## config.mk

```make
export PLATFORM = ihp-sg13g2
export DESIGN_NAME = iterative_divider_flat
export DESIGN_NICKNAME = d
export VERILOG_FILES = /design/src/rtl/alu_pkg.sv /design/src/rtl/iterative_divider_if.sv /design/src/rtl/iterative_divider_div_step.sv /design/src/rtl/iterative_divider.sv /design/src/flat_wrapper.sv
export SDC_FILE = /design/constraint.sdc
export NUM_CORES = 1
export LEC_CHECK = 0
export BUFFER_PORTS_ARGS = -buffer_cell sg13g2_buf_2
export CORE_UTILIZATION = 60
export DETAILED_ROUTE_END_ITERATION = 16
export GPL_TIMING_DRIVEN = 0
export HOLD_SLACK_MARGIN = 0.03
export PLACE_DENSITY_LB_ADDON = 0.3
export SETUP_SLACK_MARGIN = 0.4
export SYNTH_ARGS = -nofsm -noshare
export SYNTH_HDL_FRONTEND = slang
export SYNTH_HIERARCHICAL = 1
export SYNTH_SLANG_ARGS = --single-unit
export TNS_END_PERCENT = 10
```

## constraint.sdc

```tcl
create_clock -name clk -period 4.65 [get_ports clk]
set_clock_uncertainty 0.15 [all_clocks]
set_input_delay 0.6975 -clock clk [delete_from_list [all_inputs] [get_ports clk]]
set_output_delay 0.6975 -clock clk [all_outputs]
set_load 0.02 [all_outputs]
```

## src/rtl/alu_pkg.sv

```systemverilog
// Shared ALU definitions: opcode table, flag bit positions and divider state encoding.
// FIXUP exists only in the signed build (ITERATIVE_DIVIDER_SIGNED_EN).
package alu_pkg;

  localparam logic [5:0] ALU_ADD = 6'h00;
  localparam logic [5:0] ALU_SUB = 6'h01;
  localparam logic [5:0] ALU_AND = 6'h02;
  localparam logic [5:0] ALU_OR  = 6'h03;
  localparam logic [5:0] ALU_XOR = 6'h04;
  localparam logic [5:0] ALU_SHL = 6'h05;
  localparam logic [5:0] ALU_SHR = 6'h06;
  localparam logic [5:0] ALU_SAR = 6'h07;
  localparam logic [5:0] ALU_MUL = 6'h08;
  localparam logic [5:0] ALU_DIV = 6'h09;
  localparam logic [5:0] ALU_MOD = 6'h0A;
  localparam logic [5:0] ALU_CMP = 6'h0B;

  localparam int FLAG_CARRY    = 0;
  localparam int FLAG_ZERO     = 1;
  localparam int FLAG_NEGATIVE = 2;
  localparam int FLAG_OVERFLOW = 3;

  typedef enum logic [1:0] {
    IDLE  = 2'd0,
    CALC  = 2'd1,
`ifdef ITERATIVE_DIVIDER_SIGNED_EN
    FIXUP = 2'd3,
`endif
    DONE  = 2'd2
  } div_state_t;

  function automatic logic is_div_op(input logic [5:0] op);
    return (op == ALU_DIV) || (op == ALU_MOD);
  endfunction

endpackage

```

## src/rtl/iterative_divider_if.sv

```systemverilog
// Request/response channels between the execute stage and the iterative divider.
// signed_op is present only when ITERATIVE_DIVIDER_SIGNED_EN is defined.
interface iterative_divider_if;
  logic        flush;
  logic        in_valid;
  logic        in_ready;
  logic [5:0]  op;
  logic [31:0] a;
  logic [31:0] b;
  logic [7:0]  flags_in;
`ifdef ITERATIVE_DIVIDER_SIGNED_EN
  logic        signed_op;
`endif
  logic        out_valid;
  logic        out_ready;
  logic [31:0] result;
  logic [7:0]  flags_out;

  modport master (
    output flush, in_valid, op, a, b, flags_in, out_ready,
`ifdef ITERATIVE_DIVIDER_SIGNED_EN
    output signed_op,
`endif
    input  in_ready, out_valid, result, flags_out
  );

  modport slave (
    input  flush, in_valid, op, a, b, flags_in, out_ready,
`ifdef ITERATIVE_DIVIDER_SIGNED_EN
    input  signed_op,
`endif
    output in_ready, out_valid, result, flags_out
  );
endinterface

```

## src/rtl/iterative_divider_div_step.sv

```systemverilog
// One restoring-division iteration: shift the next dividend bit into the partial
// remainder, subtract the divisor when it fits and record the quotient bit.
module div_step #(
  parameter int WIDTH = 32
) (
  input  logic [WIDTH-1:0] rem,
  input  logic [WIDTH-1:0] q,
  input  logic [WIDTH-1:0] b,
  output logic [WIDTH-1:0] rem_next,
  output logic [WIDTH-1:0] q_next
);
  // The shifted remainder needs one extra bit so the compare never truncates.
  logic [WIDTH:0] rem_sh;
  logic [WIDTH:0] rem_sub;
  logic           fits;

  assign rem_sh  = {rem, q[WIDTH-1]};
  assign fits    = rem_sh >= {1'b0, b};
  assign rem_sub = rem_sh - {1'b0, b};

  // The result of a restoring step is always below b, so the top bit drops cleanly.
  assign rem_next = fits ? rem_sub[WIDTH-1:0] : rem_sh[WIDTH-1:0];
  assign q_next   = {q[WIDTH-2:0], fits};
endmodule

```

## src/rtl/iterative_divider.sv

```systemverilog
// Multi-cycle restoring divider for ALU_DIV/ALU_MOD, one quotient bit per clock.
// Define ITERATIVE_DIVIDER_SIGNED_EN for signed operands (adds one FIXUP cycle).
module iterative_divider
  import alu_pkg::*;
#(
  parameter int WIDTH = 32,
  parameter int CNT_W = 6
) (
  input  logic               clk,
  input  logic               rst,
  iterative_divider_if.slave bus
);
  div_state_t       state, state_nxt;
  logic [CNT_W-1:0] cnt;
  logic [WIDTH-1:0] q, rem, dvs;
  logic [WIDTH-1:0] q_step, rem_step;
  logic [5:0]       op_r;
  logic [7:0]       flags_r;
  logic             out_valid_r;
  logic [WIDTH-1:0] result_r;
  logic [7:0]       flags_out_r;
  logic             accept;
  logic [WIDTH-1:0] a_load, b_load;
  logic [WIDTH-1:0] res_c;
  logic             carry_c, ovf_c;

`ifdef ITERATIVE_DIVIDER_SIGNED_EN
  logic signed_r, neg_q_r, neg_r_r, ovf_r;
  // Magnitudes feed the unsigned core; signs are restored in FIXUP.
  assign a_load = (bus.signed_op && bus.a[WIDTH-1]) ? -bus.a : bus.a;
  assign b_load = (bus.signed_op && bus.b[WIDTH-1]) ? -bus.b : bus.b;
`else
  assign a_load = bus.a;
  assign b_load = bus.b;
`endif

  assign accept        = bus.in_valid && (state == IDLE) && !bus.flush;
  assign bus.in_ready  = (state == IDLE);
  assign bus.out_valid = out_valid_r;
  assign bus.result    = result_r;
  assign bus.flags_out = flags_out_r;

  div_step #(.WIDTH(WIDTH)) u_step (
    .rem      (rem),
    .q        (q),
    .b        (dvs),
    .rem_next (rem_step),
    .q_next   (q_step)
  );

  always_ff @(posedge clk or posedge rst) begin
    if (rst) state <= IDLE;
    else     state <= state_nxt;
  end

  // NOTE: every always_comb output gets a default first so no path infers a latch.
  always_comb begin
    state_nxt = state;
    case (state)
      IDLE: if (accept) state_nxt = (is_div_op(bus.op) && bus.b != '0) ? CALC : DONE;
`ifdef ITERATIVE_DIVIDER_SIGNED_EN
      CALC:  if (cnt == '0) state_nxt = signed_r ? FIXUP : DONE;
      FIXUP: state_nxt = DONE;
`else
      CALC:  if (cnt == '0) state_nxt = DONE;
`endif
      DONE:  if (out_valid_r && bus.out_ready) state_nxt = IDLE;
      default: state_nxt = IDLE;
    endcase
    if (bus.flush) state_nxt = IDLE;
  end

  always_comb begin
    res_c   = '0;
    carry_c = 1'b0;
    ovf_c   = flags_r[FLAG_OVERFLOW];
    if (!is_div_op(op_r)) begin
      res_c = '0;
    end else if (dvs == '0) begin
      res_c   = (op_r == ALU_DIV) ? '1 : '0;
      carry_c = 1'b1;
    end else begin
      res_c = (op_r == ALU_DIV) ? q : rem;
`ifdef ITERATIVE_DIVIDER_SIGNED_EN
      ovf_c = flags_r[FLAG_OVERFLOW] | ovf_r;
`endif
    end
  end

  // NOTE: sequential state uses non-blocking assignments only.
  always_ff @(posedge clk or posedge rst) begin
    if (rst) begin
      cnt         <= '0;
      q           <= '0;
      rem         <= '0;
      dvs         <= '0;
      op_r        <= '0;
      flags_r     <= '0;
      out_valid_r <= 1'b0;
      result_r    <= '0;
      flags_out_r <= '0;
`ifdef ITERATIVE_DIVIDER_SIGNED_EN
      signed_r    <= 1'b0;
      neg_q_r     <= 1'b0;
      neg_r_r     <= 1'b0;
      ovf_r       <= 1'b0;
`endif
    end else if (bus.flush) begin
      out_valid_r <= 1'b0;
    end else begin
      case (state)
        IDLE: if (accept) begin
          q       <= a_load;
          rem     <= '0;
          dvs     <= b_load;
          op_r    <= bus.op;
          flags_r <= bus.flags_in;
          cnt     <= CNT_W'(WIDTH - 1);
`ifdef ITERATIVE_DIVIDER_SIGNED_EN
          signed_r <= bus.signed_op;
          neg_q_r  <= bus.signed_op && (bus.a[WIDTH-1] ^ bus.b[WIDTH-1]);
          neg_r_r  <= bus.signed_op && bus.a[WIDTH-1];
          ovf_r    <= bus.signed_op && (bus.a == {1'b1, {(WIDTH-1){1'b0}}}) && (bus.b == '1);
`endif
        end
        CALC: begin
          q   <= q_step;
          rem <= rem_step;
          cnt <= cnt - 1'b1;
        end
`ifdef ITERATIVE_DIVIDER_SIGNED_EN
        FIXUP: begin
          q   <= neg_q_r ? -q : q;
          rem <= neg_r_r ? -rem : rem;
        end
`endif
        DONE: begin
          if (!out_valid_r) begin
            out_valid_r <= 1'b1;
            result_r    <= res_c;
            flags_out_r <= {flags_r[7:4], ovf_c, res_c[WIDTH-1], (res_c == '0), carry_c};
          end else if (bus.out_ready) begin
            out_valid_r <= 1'b0;
          end
        end
        default: ;
      endcase
    end
  end
endmodule
```

## src/flat_wrapper.sv

```systemverilog
// flat-port wrapper written by rule: the top's interface ports become plain ports
module iterative_divider_flat import alu_pkg::*;
#(
  parameter int WIDTH = 32,
  parameter int CNT_W = 6
)
  (clk, rst, bus_flush, bus_in_valid, bus_op, bus_a, bus_b, bus_flags_in, bus_out_ready, bus_in_ready, bus_out_valid, bus_result, bus_flags_out);
  iterative_divider_if bus_i ();
  input  logic clk;
  input  logic rst;
  input wire logic [$bits(bus_i.flush)-1:0] bus_flush;
  input wire logic [$bits(bus_i.in_valid)-1:0] bus_in_valid;
  input wire logic [$bits(bus_i.op)-1:0] bus_op;
  input wire logic [$bits(bus_i.a)-1:0] bus_a;
  input wire logic [$bits(bus_i.b)-1:0] bus_b;
  input wire logic [$bits(bus_i.flags_in)-1:0] bus_flags_in;
  input wire logic [$bits(bus_i.out_ready)-1:0] bus_out_ready;
  output wire logic [$bits(bus_i.in_ready)-1:0] bus_in_ready;
  output wire logic [$bits(bus_i.out_valid)-1:0] bus_out_valid;
  output wire logic [$bits(bus_i.result)-1:0] bus_result;
  output wire logic [$bits(bus_i.flags_out)-1:0] bus_flags_out;
  assign bus_i.flush = bus_flush;
  assign bus_i.in_valid = bus_in_valid;
  assign bus_i.op = bus_op;
  assign bus_i.a = bus_a;
  assign bus_i.b = bus_b;
  assign bus_i.flags_in = bus_flags_in;
  assign bus_i.out_ready = bus_out_ready;
  assign bus_in_ready = bus_i.in_ready;
  assign bus_out_valid = bus_i.out_valid;
  assign bus_result = bus_i.result;
  assign bus_flags_out = bus_i.flags_out;
  iterative_divider #(.WIDTH(WIDTH), .CNT_W(CNT_W)) u_core (.clk(clk), .rst(rst), .bus(bus_i));
endmodule
```

## ihp-sg13g2_excerpts/config.mk

```make
# Some lines of ihp-sg13g2/config.mk
# A value set with ?= is a default, which the design's own settings replace.
export DONT_USE_CELLS += \
sg13g2_lgcp_1 \
sg13g2_sighold \
sg13g2_slgcp_1 \
sg13g2_dfrbp_2
export IO_PLACER_V ?= Metal2
export IO_PLACER_H ?= Metal3
export CORE_MARGIN ?= 17.5
export PLACE_DENSITY ?= 0.65
export MIN_ROUTING_LAYER    ?= Metal2
export MAX_ROUTING_LAYER    ?= Metal5
```

## ihp-sg13g2_excerpts/tech.lef

```lef
# Some lines of ihp-sg13g2/lef/sg13g2_tech.lef
LAYER Metal2
  TYPE ROUTING ;
  DIRECTION VERTICAL ;
  PITCH 0.48 ;
  WIDTH 0.20 ;
END Metal2
LAYER Metal3
  TYPE ROUTING ;
  DIRECTION HORIZONTAL ;
  PITCH 0.42 ;
  WIDTH 0.20 ;
END Metal3
LAYER Metal4
  TYPE ROUTING ;
  DIRECTION VERTICAL ;
  PITCH 0.48 ;
  WIDTH 0.20 ;
END Metal4
LAYER Metal5
  TYPE ROUTING ;
  DIRECTION HORIZONTAL ;
  PITCH 0.42 ;
  WIDTH 0.20 ;
END Metal5
# Some lines of ihp-sg13g2/lef/sg13g2_stdcell.lef
SITE CoreSite
  CLASS CORE ;
  SIZE 0.48 BY 3.78 ;
END CoreSite
```

## ihp-sg13g2_excerpts/setRC.tcl

```tcl
# Some lines of ihp-sg13g2/setRC.tcl
# kohm/um and pF/um, for estimates until the routed wires are extracted.
set_layer_rc -layer Metal2 -resistance 2.53519E-03 -capacitance 1.69121E-04
set_layer_rc -layer Metal3 -resistance 1.54329E-03 -capacitance 1.82832E-04
set_layer_rc -layer Metal4 -resistance 6.31424E-04 -capacitance 1.66454E-04
set_layer_rc -layer Metal5 -resistance 6.84051E-04 -capacitance 8.57431E-05
set_wire_rc -signal -resistance 2.07259E-03 -capacitance 1.73072E-04
set_wire_rc -clock -resistance 2.48603E-03 -capacitance 1.44812E-04
```

## ihp-sg13g2_excerpts/cells.lib

```liberty
/* An excerpt, not the whole library; the values are those that the flow read. It holds, for a
   selection of cell families, the type with the most total area after synthesis of run 1. It also
   covers part of the worst setup path after synthesis of run 1. Delay tables are given for some
   arcs of that path, cut to the rows and columns near its slews and loads. Of an arc's conditions,
   only those that set its delay on the path are kept. Further tables are examples, with their first
   few index points only. Everything else is left out. */
/* ihp-sg13g2/lib/sg13g2_stdcell_typ_1p20V_25C.lib */
library (sg13g2_stdcell_typ_1p20V_25C) {
  delay_model : table_lookup;
  capacitive_load_unit (1,pf);
  leakage_power_unit : "1pW";
  time_unit : "1ns";
  voltage_unit : "1V";
  nom_temperature : 25;
  nom_voltage : 1.2;
  operating_conditions (sg13g2_stdcell_typ_1p20V_25C) {
    process : 1;
    temperature : 25;
    voltage : 1.2;
  }
  lu_table_template (TIMING_DELAY_7x7ds1) {
    variable_1 : input_net_transition;
    variable_2 : total_output_net_capacitance;
  }
  power_lut_template (passive_POWER_7x1ds1) {
    variable_1 : input_transition_time;
  }
  cell (sg13g2_a221oi_1) {
    area : 14.5152;
    pin (Y) {
      direction : "output";
      function : "!((A1*A2)+(B1*B2)+C1)";
      max_capacitance : 0.3;
      timing () {
        related_pin : "C1";
        timing_sense : negative_unate;
        timing_type : combinational;
        when : "(!A1 * !A2 * B1 * !B2)";
        cell_rise (TIMING_DELAY_7x7ds1) {
          index_1 ("0.0186, 0.0966");
          index_2 ("0.001, 0.0234");
          values ( \
            "0.0608354, 0.227885", \
            "0.0892334, 0.26018" \
          );
        }
      }
    }
    pin (A1) {
      direction : "input";
      capacitance : 0.00296655;
    }
    pin (A2) {
      direction : "input";
      capacitance : 0.00300247;
    }
    pin (B1) {
      direction : "input";
      capacitance : 0.00292453;
    }
    pin (B2) {
      direction : "input";
      capacitance : 0.00302059;
    }
    pin (C1) {
      direction : "input";
      capacitance : 0.0028559;
    }
  }
  cell (sg13g2_and4_2) {
    area : 16.3296;
    pin (X) {
      direction : "output";
      function : "(A*B*C*D)";
      max_capacitance : 0.6;
      timing () {
        related_pin : "D";
        timing_sense : positive_unate;
        timing_type : combinational;
        cell_rise (TIMING_DELAY_7x7ds1) {
          index_1 ("0.0186, 0.0966, 0.174");
          index_2 ("0.001, 0.0468");
          values ( \
            "0.16799, 0.266941", \
            "0.1966, 0.295924", \
            "0.218312, 0.318436" \
          );
        }
      }
    }
    pin (A) {
      direction : "input";
      capacitance : 0.00237367;
    }
    pin (B) {
      direction : "input";
      capacitance : 0.00249258;
    }
    pin (C) {
      direction : "input";
      capacitance : 0.00249039;
    }
    pin (D) {
      direction : "input";
      capacitance : 0.0024971;
    }
  }
  cell (sg13g2_buf_1) {
    area : 7.2576;
    cell_leakage_power : 110.317;
    pin (X) {
      direction : "output";
      function : "A";
      max_capacitance : 0.3;
    }
    pin (A) {
      direction : "input";
      capacitance : 0.00226339;
    }
  }
  cell (sg13g2_buf_16) {
    area : 45.36;
    pin (X) {
      direction : "output";
      function : "A";
      max_capacitance : 4.8;
      timing () {
        related_pin : "A";
        timing_sense : positive_unate;
        timing_type : combinational;
        cell_rise (TIMING_DELAY_7x7ds1) {
          index_1 ("0.0186, 0.0966");
          index_2 ("0.001, 0.3744");
          values ( \
            "0.0559696, 0.129942", \
            "0.09361, 0.168776" \
          );
        }
      }
    }
    pin (A) {
      direction : "input";
      capacitance : 0.0170499;
    }
  }
  cell (sg13g2_dfrbpq_1) {
    area : 48.9888;
    cell_leakage_power : 510.516;
    pin (Q) {
      direction : "output";
      function : "IQ";
      max_capacitance : 0.3;
    }
    pin (CLK) {
      direction : "input";
      capacitance : 0.00276968;
      internal_power () {
        rise_power (passive_POWER_7x1ds1) {
          index_1 ("0.0186, 0.0966, 0.174");
          values ( \
            "0.0110468, 0.0106605, 0.0106869" \
          );
        }
      }
    }
    pin (D) {
      direction : "input";
      capacitance : 0.00141962;
    }
    pin (RESET_B) {
      direction : "input";
      capacitance : 0.00508666;
    }
    ff (IQ,IQN) {
      clear : "RESET_B'";
      clocked_on : "CLK";
      next_state : "D";
    }
  }
  cell (sg13g2_mux2_1) {
    area : 18.144;
    cell_leakage_power : 246.339;
    pin (X) {
      direction : "output";
      function : "(!S*A0)+(S*A1)";
      max_capacitance : 0.3;
    }
    pin (A0) {
      direction : "input";
      capacitance : 0.00278055;
    }
    pin (A1) {
      direction : "input";
      capacitance : 0.00288461;
    }
    pin (S) {
      direction : "input";
      capacitance : 0.00505031;
    }
  }
  cell (sg13g2_nor4_2) {
    area : 21.7728;
    pin (Y) {
      direction : "output";
      function : "!(A+B+C+D)";
      max_capacitance : 0.6;
      timing () {
        related_pin : "D";
        timing_sense : negative_unate;
        timing_type : combinational;
        cell_rise (TIMING_DELAY_7x7ds1) {
          index_1 ("0.0186, 0.0966");
          index_2 ("0.001, 0.0468");
          values ( \
            "0.0622659, 0.339914", \
            "0.0865372, 0.365531" \
          );
        }
      }
    }
    pin (A) {
      direction : "input";
      capacitance : 0.00575888;
    }
    pin (B) {
      direction : "input";
      capacitance : 0.00571716;
    }
    pin (C) {
      direction : "input";
      capacitance : 0.00567206;
    }
    pin (D) {
      direction : "input";
      capacitance : 0.00553397;
    }
  }
  cell (sg13g2_o21ai_1) {
    area : 9.072;
    cell_leakage_power : 126.64;
    pin (Y) {
      direction : "output";
      function : "!((A1+A2)*B1)";
      max_capacitance : 0.3;
      timing () {
        related_pin : "B1";
        timing_sense : negative_unate;
        timing_type : combinational;
        when : "(!A1 * A2)";
        cell_rise (TIMING_DELAY_7x7ds1) {
          index_1 ("0.0186, 0.0966");
          index_2 ("0.001, 0.0234");
          values ( \
            "0.0262113, 0.103863", \
            "0.049992, 0.147256" \
          );
        }
      }
    }
    pin (A1) {
      direction : "input";
      capacitance : 0.00337155;
    }
    pin (A2) {
      direction : "input";
      capacitance : 0.0033406;
    }
    pin (B1) {
      direction : "input";
      capacitance : 0.00320963;
    }
  }
  cell (sg13g2_or4_1) {
    area : 14.5152;
    pin (X) {
      direction : "output";
      function : "(A+B+C+D)";
      max_capacitance : 0.3;
      timing () {
        related_pin : "A";
        timing_sense : positive_unate;
        timing_type : combinational;
        cell_rise (TIMING_DELAY_7x7ds1) {
          index_1 ("0.0966, 0.174");
          index_2 ("0.001, 0.0234");
          values ( \
            "0.11063, 0.180118", \
            "0.140399, 0.211122" \
          );
        }
      }
    }
    pin (A) {
      direction : "input";
      capacitance : 0.00258785;
    }
    pin (B) {
      direction : "input";
      capacitance : 0.00249715;
    }
    pin (C) {
      direction : "input";
      capacitance : 0.00246439;
    }
    pin (D) {
      direction : "input";
      capacitance : 0.00238229;
    }
  }
  cell (sg13g2_xnor2_1) {
    area : 14.5152;
    cell_leakage_power : 194.767;
    pin (Y) {
      direction : "output";
      function : "!(A^B)";
      max_capacitance : 0.3;
    }
    pin (A) {
      direction : "input";
      capacitance : 0.00562179;
    }
    pin (B) {
      direction : "input";
      capacitance : 0.00508831;
    }
  }
}
```

* Word-level counts from Yosys, hierarchy flattened *
Index checks and enable logic that the tools add are counted.

word-level totals
  register bits = 159
  input bits = 83
  output and inout bits = 42
  logic and storage cells = 66

operators by class
  add/subtract/negate cells = 2
  order comparisons = 1
  equality and inequality tests = 10
  multiplexer cells = 23
  bitwise logic cells = 2
  reduce and logical (&&, ||, !) cells = 18

operators by type and width
  cell                                                                number
  32-bit 2-to-1 mux                                                   7
  32-bit one-hot mux with 2 select lines                              2
  32-bit logical NOT                                                  2
  33-bit by 32-bit >= comparator with 1-bit output                    1
  32-bit nonzero test                                                 1
  32-bit subtractor                                                   1
  6-bit by 4-bit == test with 1-bit output, second input constant     4
  6-bit one-hot mux with 2 select lines                               1
  3-bit AND reduction                                                 4
  2-bit 2-to-1 mux                                                    5
  3-bit by 2-bit != test with 1-bit output, second input constant     3
  6-bit logical NOT                                                   1
  1-bit 2-to-1 mux                                                    6
  6-bit 2-to-1 mux                                                    1
  2-bit one-hot mux with 3 select lines                               1
  6-bit by 1-bit subtractor with 6-bit output, second input constant  1
  1-bit logical AND                                                   4
  2-bit nonzero test                                                  2
  2-bit by 1-bit == test with 1-bit output, second input constant     1
  2-bit == test, second input constant                                1
  2-bit logical NOT                                                   1
  1-bit logical OR                                                    2
  2-bit by 1-bit != test with 1-bit output, second input constant     1
  1-bit NOT                                                           2
  1-bit logical NOT                                                   1

* Longest topological paths before layout *
Gate-level depths: netlist of run 1.

  depth after elaboration = 7
  depth in mapped cells = 17

* Modules after synthesis *
Netlist of run 1, hierarchy kept.

by module, submodules not included
  module             times used  cells each  area an instance (um^2)  sequential area each (um^2)
  iterative_divider  1           728         13668.4                  7593.3
  div_step           1           473         4965.9                   0.0

* Worst setup path after synthesis of run 1 *
Ideal clock, no wire load.

  path type = reg2reg
  start point = reg u_core.dvs[11]
  end point = reg u_core.rem[21]
  setup time = 0.130 ns
  arrival = 1.967 ns
  required time = 4.370 ns
  path slack = 2.403 ns
  cell stages (with the launch flop) = 18
  period minus slack after synthesis = 2.247 ns
  cells stage by stage = dfrbpq_1 -> buf_8 -> xor2_1 -> nor4_2 -> nand3_1 -> a221oi_1 -> or4_1 -> buf_4 -> o21ai_1 -> nand4_1 -> and4_2 -> a21o_2 -> buf_16 -> buf_16 -> a21oi_1 -> nor4_2 -> nand3_1 -> o21ai_1

between the ends
  word-level cells in the longest chain between the ends = 3
  elaborated cells on any way between the ends = 4
  classes of those cells = 1 x add/sub; 1 x order compare; 2 x mux

ends and longest elaborated chain
  element                                                                                       line                                                                source
  from (decl)                                                                                   iterative_divider.sv:15                                             logic [WIDTH-1:0] q, rem, dvs;
  from (signal assigned)                                                                        iterative_divider.sv:115                                            dvs <= b_load;
  32-bit subtractor / 33-bit by 32-bit >= comparator with 1-bit output (equally long branches)  iterative_divider_div_step.sv:19, iterative_divider_div_step.sv:18
  32-bit 2-to-1 mux *                                                                           iterative_divider_div_step.sv:22                                    assign rem_next = fits ? rem_sub[WIDTH-1:0] : rem_sh[WIDTH-1:0];
  net u_core.rem_step[21]                                                                       iterative_divider.sv:16                                             logic [WIDTH-1:0] q_step, rem_step;
  32-bit one-hot mux with 2 select lines *                                                      iterative_divider.sv:111                                            case (state)
  to (signal assigned)                                                                          iterative_divider.sv:128                                            rem <= rem_step;
  to (decl)                                                                                     iterative_divider.sv:15

The timed path passes the listed nets; every way through them passes the cells marked *.
A chain may end at the register's enable or synchronous reset.

* Worst setup path in the final report of run 1 *
  start point = reg u_core.dvs[11]
  end point = reg u_core.rem[16]

Same word-level chain as after synthesis.

* Cells and area after synthesis of run 1, for the excerpt's cell types *
cells by type
  cell              number  area (um^2)
  dfrbpq_1          155     7593.3
  mux2_1            111     2014.0
  o21ai_1           135     1224.7
  xnor2_1           53      769.3
  buf_1             98      711.2
  nor4_2            12      261.3
  a221oi_1          13      188.7
  buf_16            4       181.4
  and4_2            3       49.0
  or4_1             2       29.0
  other types (27)  615     5612.4
  total             1201    18634.3

* Cell delays on the worst setup path before layout of run 1 *
Ideal clock, no wire load.

start of the path
  path type = reg2reg
  launch clock arrival = 0.0000 ns

arc by arc
  cell      arc       edge in and out  slew at the input (ns)  output load (pF)  cell delay (ns)  arrival at the output (ns)
  dfrbpq_1  CLK to Q  rise to fall     0.0000                  0.0171            0.1847           0.1847
  buf_8     A to X    fall to fall     0.0606                  0.0228            0.0908           0.2755
  xor2_1    A to X    fall to fall     0.0255                  0.0088            0.1115           0.3870
  nor4_2    B to Y    fall to rise     0.0708                  0.0120            0.1897           0.5768
  nand3_1   A to Y    rise to fall     0.1641                  0.0058            0.1191           0.6959
  a221oi_1  C1 to Y   fall to rise     0.0954                  0.0056            0.1235           0.8194
  or4_1     A to X    rise to rise     0.1397                  0.0039            0.1362           0.9556
  buf_4     A to X    rise to rise     0.0328                  0.0171            0.0916           1.0472
  o21ai_1   A2 to Y   rise to fall     0.0350                  0.0142            0.1013           1.1484
  nand4_1   A to Y    fall to rise     0.1032                  0.0026            0.0594           1.2078
  and4_2    D to X    rise to rise     0.0527                  0.0116            0.2033           1.4111
  a21o_2    A1 to X   rise to rise     0.0587                  0.0173            0.1334           1.5446
  buf_16    A to X    rise to rise     0.0531                  0.0584            0.0841           1.6286
  buf_16    A to X    rise to rise     0.0299                  0.0311            0.0674           1.6960
  a21oi_1   A2 to Y   rise to fall     0.0222                  0.0054            0.0635           1.7595
  nor4_2    D to Y    fall to rise     0.0528                  0.0029            0.0846           1.8441
  nand3_1   A to Y    rise to fall     0.0900                  0.0031            0.0812           1.9253
  o21ai_1   B1 to Y   fall to rise     0.0645                  0.0014            0.0418           1.9671

at the end point
  arrival = 1.9671 ns
  required time = 4.3699 ns
  path slack = 2.4028 ns

==> run_results.csv, run 1 <==
group,metric,value,unit
status,status,"finished, violations left",
status,violations,"fanout limit",
sta,rsz0062_at_grt,"false",
power,p_leak,0.700,uW
place,place_inst,1408,
synthesis,synth_warnings,5,
sta,slew_headroom,85.1,%
place,place_congestion,0.538,
die,io_pins,125,
finish,n_antenna_cell,0,
finish,final_cell_mix,"buf_1, dfrbpq_1, o21ai_1",
routing,first_pass_iters,5,
clocking,clk_pin_slew,30,ps
clocking,cts_made_buffers,49,
routing,viasPerCell,6.81,
clocking,cts-resized-gates,0,
routing,wl,43900,um
finish,final_common_cell,"buf_1",
finish,fin_area,21900,um^2
clocking,cts_tree,"done",
critical_path,rrSetupSlack,1370,ps
die,die_y,211,um
critical_path,worst-setup-path-type,"reg2reg",
critical_path,arrival,3350,ps
synthesis,syn-num-nets,1284,
global_route,grt_start_max_net_pins,17,
routing,dr_total_vias,9972,
global_route,grt_overflow,0,
clocking,clk_latency,370,ps
power,power.total,4340,uW
sta,setup_viol,0,
finish,layout-drive-gt1-share,14.8,%
clocking,cts_setup_buffers,0,
die,nWellTaps,0,
sta,max_freq,0.305,GHz
sta,hold_violations,0,
routing,ant_nets,0,
routing,avgRoutedWirePerCell,30.0,um
routing,drtIter0Drc,782,
synthesis,syn_area,18600,um^2
global_route,grt_antenna_before_repair,0,
critical_path,cp_max_fo,8,
sta,worst_slew_pin_slew,374,ps
die,initial_core_util,61.0,%
finish,syn2layout_area_growth,17.5,%
synthesis,synth-seq-cells,155,
die,row_count,46,
synthesis,syn_avg_cell_area,15.5,um^2
clocking,cts_max_path_buffers,3,
critical_path,required,4720,ps
global_route,grt_use_total,13.0,%
job,cap_viol_max_count,0,
clocking,root_buffer,"buf_8",
global_route,grt_pass1_vias,9711,
sta,drv_slew,0,
clocking,clock-sinks,155,
global_route,grt_pass1_wl,67300,um
clocking,cts_max_level,5,
sta,period_needed,3280,ps
finish,final_cells,1464,
synthesis,ys_seq_area_share,40.7,%
sta,tns,0,ps
place,io_buffer_count,121,
place,place_hpwl,34800,um
routing,drc,0,
sta,drv_fanout,1,
finish,fin_nets,1544,
critical_path,end_kind,"flop",
critical_path,start_kind,"flop",
synthesis,ys.flop_type,"dfrbpq_1",
place,place_area,20400,um^2
synthesis,yosysUniqueCellTypes,37,
power,irDropWorstVdd,3490,uV
sta,min_period_over_period,70.4,%
power,p_per_area,198,nW/um^2
worst_hold_path,hold_path.class,"reg2reg",
die,die_w,211,um
synthesis,postSynthCellCount,1201,
die,design.core.area,30500,um^2
clocking,cts_hold_repair.buffers,0,
die,dieArea,44600,um^2
==> worst paths after layout <==
| check | startpoint | to | depth (start not counted) |
|---|---|---|---|
| max in group asynchronous | rst | u_core/op_r[0] | 7 |
| min in group asynchronous | rst | u_core/dvs[9] | 4 |
| min reg2reg | u_core/bus.result[6] | u_core/bus.result[6] | 2 |
| max reg2reg | u_core/dvs[11] | u_core/rem[16] | 19 |
| max | u_core/dvs[11] | u_core/rem[16] | 19 |
| min | u_core/bus.result[6] | u_core/bus.result[6] | 2 |
==> critical path, stage by stage, from the launching register on <==
cell and delay, ps:
dfrbpq_1 210, buf_8 100, xor2_1 120, nor4_2 250, nand3_1 150, a221oi_1 160
or4_1 170, buf_4 120, o21ai_1 150, nand4_1 70, and4_2 220, a21o_2 140
buf_16 80, buf_1 270, buf_16 160, buf_1 170, nand3_1 140, xnor2_1 100
nand3_1 120, o21ai_1 80
==> cell usage after synthesis (5+ instances only) <==
library cell	n	area, um^2
nand3b_1	7	88.9
a21oi_1	39	354
nor2b_1	39	354
nand2b_1	37	336
nor4_2	12	261
xnor2_1	53	769
xor2_1	11	160
buf_4	7	102
inv_1	94	512
buf_8	9	212
nand3_1	69	626
nand2_1	67	486
nand4_1	22	240
a22oi_1	36	391
buf_1	98	711
a221oi_1	13	189
a21o_1	13	165
buf_2	5	45.4
dfrbpq_1	155	7590
and2_1	18	163
nor4_1	57	621
mux2_1	111	2010
nor3_1	23	209
nor2_1	39	283
o21ai_1	135	1220
or2_1	7	63.5
==> power by group <==
group	internal [uW]	total (uW)	switching, uW
Combinational	317	693	376
Sequential	2040	2160	119
Clock	1020	1480	458
==> through the flow <==
stage	setup slack, ps	hold WS [ps]	utilization, %
after global placement	-22.4	125	64.6
after CTS	1410	136	71.7
after global routing	1190	157	71.7
final	1370	147	71.7
after detailed placement	1470	129	66.6
after floorplan	955	125	-
==> sequential cells by signal (all words and copies together) (netlist names) <==
| signal | count |
|---|---|
| u_core/flags_r | 5 |
| u_core/bus.result | 31 |
| u_core/rem | 32 |
| u_core/dvs | 32 |
| u_core/cnt | 6 |
| u_core/state | 2 |
| u_core/bus.flags_out | 8 |
| u_core/bus.out_valid | 1 |
| u_core/q | 32 |
| u_core/op_r | 6 |
==> area by class of cell <==
class                      instances  area [um^2]
sequential                       155         7590
clock inverter                     5         27.2
inverter                          95          519
timing repair buffer             209         1740
multi-input combinational        828         9270
buffer                           123         1250
clock buffer                      49         1500
fill                            1382         8640
==> layer usage <==
| layer | vias up | track usage (%) | routed length (um) |
|---|---|---|---|
| Metal2 | 4592 | 32.3 | 21700 |
| Metal1 | 4835 | - | - |
| Metal3 | 490 | 20.2 | 18800 |
| Metal5 | - | 0 | 377 |
| Metal4 | 55 | 0.864 | 2960 |
==> cells by family after synthesis <==
group / share of synthesized area, %
AND/OR/NAND/NOR: 21.3
AO/OA/AOI/OAI: 12.7
buffers and inverters: 9.50
flip-flops: 40.7
multiplexers: 10.8
XOR/XNOR: 4.99
Power figures use the tool's default switching activity.
==> run 2, diff against run 1 <==
--- a/config.mk
+++ b/config.mk
@@ -5,8 +5,9 @@
 export SDC_FILE = /design/constraint.sdc
 export NUM_CORES = 1
 export LEC_CHECK = 0
+export ABC_AREA = 1
 export BUFFER_PORTS_ARGS = -buffer_cell sg13g2_buf_2
-export CORE_UTILIZATION = 60
+export CORE_UTILIZATION = 59
 export DETAILED_ROUTE_END_ITERATION = 16
 export GPL_TIMING_DRIVEN = 0
 export HOLD_SLACK_MARGIN = 0.03
==> constraint.sdc (replaced) <==
create_clock -name clk -period 3.4 [get_ports clk]
set_clock_uncertainty 0.15 [all_clocks]
set_input_delay 0.51 -clock clk [delete_from_list [all_inputs] [get_ports clk]]
set_output_delay 0.51 -clock clk [all_outputs]
set_load 0.02 [all_outputs]
==> run 2 against run 1 <==
  * The run ends with fanout limit, setup timing unresolved
  * Critical endpoint is now u_core/rem[5]
  * Synthesized cell count up 3.0%
  * Combinational power up 72%
  * First-iteration DRC count fell by 10%
  * Highest routed layer unchanged
  * Clock power grew 39%
  * Largest cell class unchanged
==> run_results.csv, run 2 <==
group,metric,value,unit
routing,avgRoutedWirePerCell,27.3,um
synthesis,synth-seq-cells,155,
place,place_hpwl,30000,um
routing,wl,44200,um
sta,worst_slew_pin_slew,306,ps
synthesis,postSynthCellCount,1237,
die,design.core.area,29200,um^2
synthesis,yosys.area.top_type_share,43.2,%
routing,drtIter0Drc,704,
finish,final_cell_mix,"buf_1, nand2_1, buf_2",
critical_path,critPathTopFamily,"buffers and inverters",
synthesis,syn-num-nets,1320,
routing,dr_total_vias,9907,
routing,ant_nets,0,
status,violations,"fanout limit, setup timing",
sta,hold_violations,0,
finish,final_common_cell,"buf_1",
critical_path,worst-setup-path-type,"reg2reg",
job,cap_viol_max_count,0,
synthesis,ys_seq_area_share,43.2,%
critical_path,crit_cells,40,
place,io_buffer_count,121,
critical_path,cp_max_fo,4,
critical_path,slowest_stage,"dfrbpq_1",
worst_hold_path,hold_path.class,"reg2reg",
synthesis,ys.flop_type,"dfrbpq_1",
place,place_congestion,0.540,
synthesis,yosysUniqueCellTypes,33,
critical_path,rrSetupSlack,-430,ps
global_route,grt_overflow,0,
routing,first_pass_iters,5,
synthesis,syn_avg_cell_area,14.2,um^2
synthesis,synth_warnings,5,
clocking,root_buffer,"buf_8",
die,die_w,208,um
sta,fin_ws,-429,ps
die,initial_core_util,60.1,%
clocking,cts_max_level,5,
synthesis,synthMostInstantiatedCell,"nand2_1",
die,row_count,45,
critical_path,start_kind,"flop",
clocking,clk_pin_slew,30,ps
clocking,cts_tree,"done",
power,p_per_area,288,nW/um^2
synthesis,synth.top_cells.by_count,"nand2_1, dfrbpq_1, inv_1",
synthesis,syn_area,17600,um^2
sta,drv_fanout,1,
die,io_pins,125,
die,nWellTaps,0,
sta,drv_slew,0,
power,p_leak,0.643,uW
critical_path,max_stage_delay,240,ps
global_route,grt_start_max_net_pins,17,
finish,fin_nets,1700,
critical_path,r2r_start,"u_core/dvs[3]",
place,place_ws,-164,ps
critical_path,rr_worst_depth,40,
finish,top_regs,"u_core/dvs (32), u_core/q (32), u_core/rem (32)",
status,status,"finished, violations left",
clocking,cts_made_buffers,49,
clocking,clock-sinks,155,
critical_path,cp-startpoint,"u_core/dvs[3]",
critical_path,end_kind,"flop",
finish,syn2layout_area_growth,25.6,%
synthesis,yosys.area.top_type,"dfrbpq_1",
sta,min_period_over_period,113,%
global_route,grt_use_total,12.6,%
power,power.total,6360,uW
global_route,grt_pass1_vias,9406,
sta,rsz0062_at_grt,"true",
routing,viasPerCell,6.12,
finish,n_antenna_cell,0,
critical_path,cp_num_buf_inv,31,
die,die_y,208,um
critical_path,cp-endpoint,"u_core/rem[5]",
sta,setup_viol,2,
critical_path,path_common_cell,"buf_1",
critical_path,r2r-end,"u_core/rem[5]",
sta,slew_headroom,87.8,%
clocking,clk_latency,390,ps
sta,max_freq,0.261,GHz
clocking,cts_hold_repair.buffers,0,
routing,drc,0,
synthesis,synth.area.top_cells,"dfrbpq_1, nand2_1, o21ai_1, a21oi_1, inv_1",
die,dieArea,43100,um^2
clocking,cts_max_path_buffers,3,
global_route,grt_antenna_before_repair,0,
power,irDropWorstVdd,5250,uV
sta,period_needed,3830,ps
global_route,grt_pass1_wl,62400,um
finish,layout-drive-gt1-share,24.4,%
critical_path,arrival,3930,ps
critical_path,required,3500,ps
[run 2: repair_timing]
action                                  4_1_cts  5_1_grt
cloned                                        0        0
pin swaps                                     4       11
endpoints found under the setup margin       33       33
setup buffers                                85       42
resized for setup                            24       50
hold endpoints to repair                      0        0
[run 2: area by class of cell]
type | instances | area [um^2]
plain buffers | 87 | 1040
multi-input cells | 845 | 8150
flip-flops and latches | 155 | 7600
fillers | 1193 | 7170
repair buffers | 329 | 2900
inverters | 150 | 842
clock inverters | 5 | 27.2
clock buffers | 49 | 1500
[run 2: worst min path at each step]
stage                          from                      end  slack, ps  cells past startpoint
5_1_grt                    bus_b[8]            u_core/dvs[8]        130                      2
2_1_floorplan     u_core/flags_r[3]        u_core/flags_r[3]        120                      2
4_1_cts           u_core/flags_r[3]  u_core/bus.flags_out[3]        140                      2
3_3_place_gp      u_core/flags_r[3]  u_core/bus.flags_out[3]        130                      2
3_5_place_dp   u_core/bus.result[5]     u_core/bus.result[5]        130                      2
6_report       u_core/bus.result[5]     u_core/bus.result[5]        140                      2
[run 2: per-stage QoR]
stage	instances	TNS (ps)	utilization (%)	hold slack (ps)	area, um^2
final	1620	-735	75.5	139	22100
after floorplan	1237	0	-	119	17600
after detailed placement	1437	-2740	65.8	132	19200
after CTS	1576	0	73.6	139	21500
after global placement	1358	0	63.9	125	18700
after global routing	1620	-5800	75.5	129	22100
[run 2: report_power, final]
group          internal, uW  total, uW  switching (uW)
Clock                  1400       2060             655
Combinational           524       1190             662
Sequential             2910       3110             208
[run 2: metal layers]
metal	wire, um	up-vias	global-route usage [%]
Metal1	-	4834	-
Metal2	21400	4495	31.0
Metal3	18400	562	19.6
Metal4	4320	16	0.919
Metal5	107	-	0
[run 2: tightest hold or removal path: stages (launching register included)]
cell,delay (ps)
dfrbpq_1,170
nand2_1,40
o21ai_1,40
[run 2: kinds of logic (layout without fill, tap and decap cells)]
family | after synthesis | after routing | synth area share [%]
muxes | 40 | 40 | 4.14
AOI/OAI and AO/OA | 244 | 244 | 13.2
DFF | 155 | 155 | 43.2
xor gates and xnor gates | 34 | 34 | 2.81
and+or+nand+nor | 527 | 527 | 26.0
buffers and inverters | 237 | 620 | 10.7
==> run 3, diff against run 2 <==
--- a/config.mk
+++ b/config.mk
@@ -11,7 +11,7 @@
 export DETAILED_ROUTE_END_ITERATION = 16
 export GPL_TIMING_DRIVEN = 0
 export HOLD_SLACK_MARGIN = 0.03
-export PLACE_DENSITY_LB_ADDON = 0.3
+export PLACE_DENSITY = 0.88
 export SETUP_SLACK_MARGIN = 0.4
 export SYNTH_ARGS = -nofsm -noshare
 export SYNTH_HDL_FRONTEND = slang
==> constraint.sdc (replaced) <==
create_clock -name clk -period 3.4 [get_ports clk]
set_clock_uncertainty 0.15 [all_clocks]
set_input_delay 0.34 -clock clk [delete_from_list [all_inputs] [get_ports clk]]
set_output_delay 0.34 -clock clk [all_outputs]
set_load 0.02 [all_outputs]
==> run 3 against run 2 <==
  * The run still ends with fanout limit, setup timing unresolved
  * Power rose by 0.12%
  * Register-to-register slack improved by 370 ps
  * Via count rose by 6.7%
  * First-iteration DRC count rose by 51%
  * Combinational power barely moved
  * Global-route usage rose by 0.83 points
  * Fmax rose by 11%
  * Critical path type unchanged
  * Largest power group unchanged
==> run_results.csv, run 3 (synthesis results as in run 2) <==
group,metric,value,unit
routing,avgRoutedWirePerCell,30.0,um
global_route,grt_pass1_vias,9590,
critical_path,max_stage_delay,200,ps
routing,wl_metal4,6380,um
power,combPwrFrac,18.7,%
sta,max_freq,0.289,GHz
global_route,grt_overflow,0,
routing,wl_metal3,18400,um
global_route,grt_use_total,13.4,%
routing,first_pass_iters,5,
die,die_y,208,um
finish,layout-drive-gt1-share,24.7,%
clocking,cts_max_path_buffers,3,
clocking,cts_tree,"done",
sta,slew_headroom,86.0,%
sta,setup_viol,1,
routing,drc,0,
job,cap_viol_max_count,0,
die,design.core.area,29200,um^2
critical_path,worst-setup-path-type,"reg2reg",
die,nWellTaps,0,
place,io_buffer_count,121,
power,internal-power,4830,uW
sta,worst_slew_pin_slew,351,ps
die,row_count,45,
sta,holdWs,42.5,ps
power,p_per_area,279,nW/um^2
routing,dr_total_vias,10600,
routing,wirelength_metal2,23200,um
critical_path,cp_max_fo,4,
die,io_pins,125,
place,place_congestion,0.528,
die,initial_core_util,60.1,%
power,p_leak,0.642,uW
global_route,grt_antenna_before_repair,0,
critical_path,arrival,3560,ps
finish,final_common_cell,"nand2_1",
power,irDropWorstVdd,4420,uV
clocking,cts_made_buffers,49,
global_route,grt_pass1_wl,66100,um
place,place_inst,1436,
die,die_w,208,um
place,place_hpwl,29800,um
finish,n_antenna_cell,0,
finish,fin_nets,1685,
sta,drv_slew,0,
finish,final_cell_mix,"nand2_1, buf_1, inv_1, dfrbpq_1, buf_2",
routing,ant_nets,0,
clocking,clock-sinks,155,
sta,min_period_over_period,102,%
power,seqPwrFrac,49.1,%
sta,fin_ws,-63.9,ps
finish,n_fill_cell,1023,
clocking,cts_max_level,5,
finish,syn2layout_area_growth,29.8,%
sta,hold_violations,0,
power,power_switching,1530,uW
critical_path,path_common_cell,"buf_1",
status,status,"finished, violations left",
routing,viasPerCell,6.59,
sta,rsz0062_at_grt,"true",
die,dieArea,43100,um^2
finish,top_regs,"u_core/dvs (32), u_core/q (32), u_core/rem (32)",
finish,final_cells,1605,
critical_path,start_kind,"flop",
sta,drv_fanout,1,
routing,wl,48100,um
critical_path,slowest_stage,"dfrbpq_2",
power,clkPwrFrac,32.3,%
clocking,clk_latency,380,ps
status,violations,"fanout limit, setup timing",
critical_path,required,3500,ps
sta,period_needed,3460,ps
routing,drtIter0Drc,1060,
worst_hold_path,hold_path.class,"in2reg",
global_route,grt_start_max_net_pins,17,
power,p_sw_share,24.0,%
clocking,clk_pin_slew,30,ps
power,power.total,6360,uW
critical_path,end_kind,"flop",
finish,fin_util,78.0,%
clocking,root_buffer,"buf_8",
-- run 3: changes by cell type in the layout (fill, tap and decap cells not counted), moves of 3 or more --
| cell | change |
|---|---|
| buf_1 | -62 |
| dlygate4sd3_1 | +58 |
| buf_2 | -25 |
| nand2_1 | -10 |
| nand2_2 | +10 |
| buf_8 | +8 |
| buf_16 | +5 |
| dfrbpq_1 | -3 |
| dfrbpq_2 | +3 |
-- run 3: critical path: cells and delay by family (launching register included) --
| kind | cells | cell delay (ps) |
|---|---|---|
| and+or+nand+nor | 6 | 510 |
| DFF | 1 | 200 |
| buffers and inverters | 32 | 2230 |
| AOI/OAI and AO/OA | 3 | 250 |
-- run 3: path summary, 6_finish.rpt --
path	startpoint	endpoint	slack (ps)	cells after the start
worst max-delay path	u_core/rem[1]	u_core/rem[5]	-60	41
worst min register to register	u_core/bus.result[9]	u_core/bus.result[9]	140	2
min in group asynchronous	rst	u_core/bus.result[9]	350	4
worst max register to register	u_core/rem[1]	u_core/rem[5]	-60	41
max in group asynchronous	rst	u_core/bus.flags_out[6]	1700	8
worst min-delay path	bus_a[1]	u_core/q[1]	40	3
-- run 3: metal layers --
metal   global-route usage, %  share of wire [%]
Metal2                   34.4                 48
Metal3                   18.6                 38
Metal4                   2.53                 13
Metal5                      0               0.14
-- run 3: power groups by stage --
stage               Combinational [uW]  Sequential [uW]  Clock [uW]
global route                      1280             3150        2130
detailed placement                 979             3120           0
finish                            1190             3120        2050
CTS                               1060             3110        2020
global placement                   913             3120           0
floorplan                          693             3090           0
-- run 3: layout make-up --
| type | instances | area (um^2) | area share (%) |
|---|---|---|---|
| Multi-Input combinational cell | 845 | 8170 | 35.8 |
| Sequential cell | 155 | 7610 | 33.4 |
| Clock buffer | 49 | 1500 | 6.60 |
| Buffer | 87 | 1120 | 4.89 |
| Clock inverter | 5 | 27.2 | 0.119 |
| Inverter | 150 | 853 | 3.74 |
| Timing Repair Buffer | 314 | 3520 | 15.4 |
-- run 3: per-stage QoR --
| stage | setup TNS (ps) | setup slack [ps] | instance area, um^2 |
|---|---|---|---|
| final | -63.9 | -63.9 | 22800 |
| after global routing | -399 | -228 | 22800 |
| after CTS | 0 | 401 | 22000 |
| after detailed placement | -2410 | -143 | 19200 |
| after global placement | 0 | 553 | 18700 |
| after floorplan | 0 | 826 | 17600 |
-- run 3: repair_timing --
action                                 4_1_cts  5_1_grt
setup endpoints to repair                   33       33
pin swaps                                    3       21
setup buffers                               34       22
resized for setup                           24       68
hold buffers                                53        5
endpoints found under the hold margin       53        5
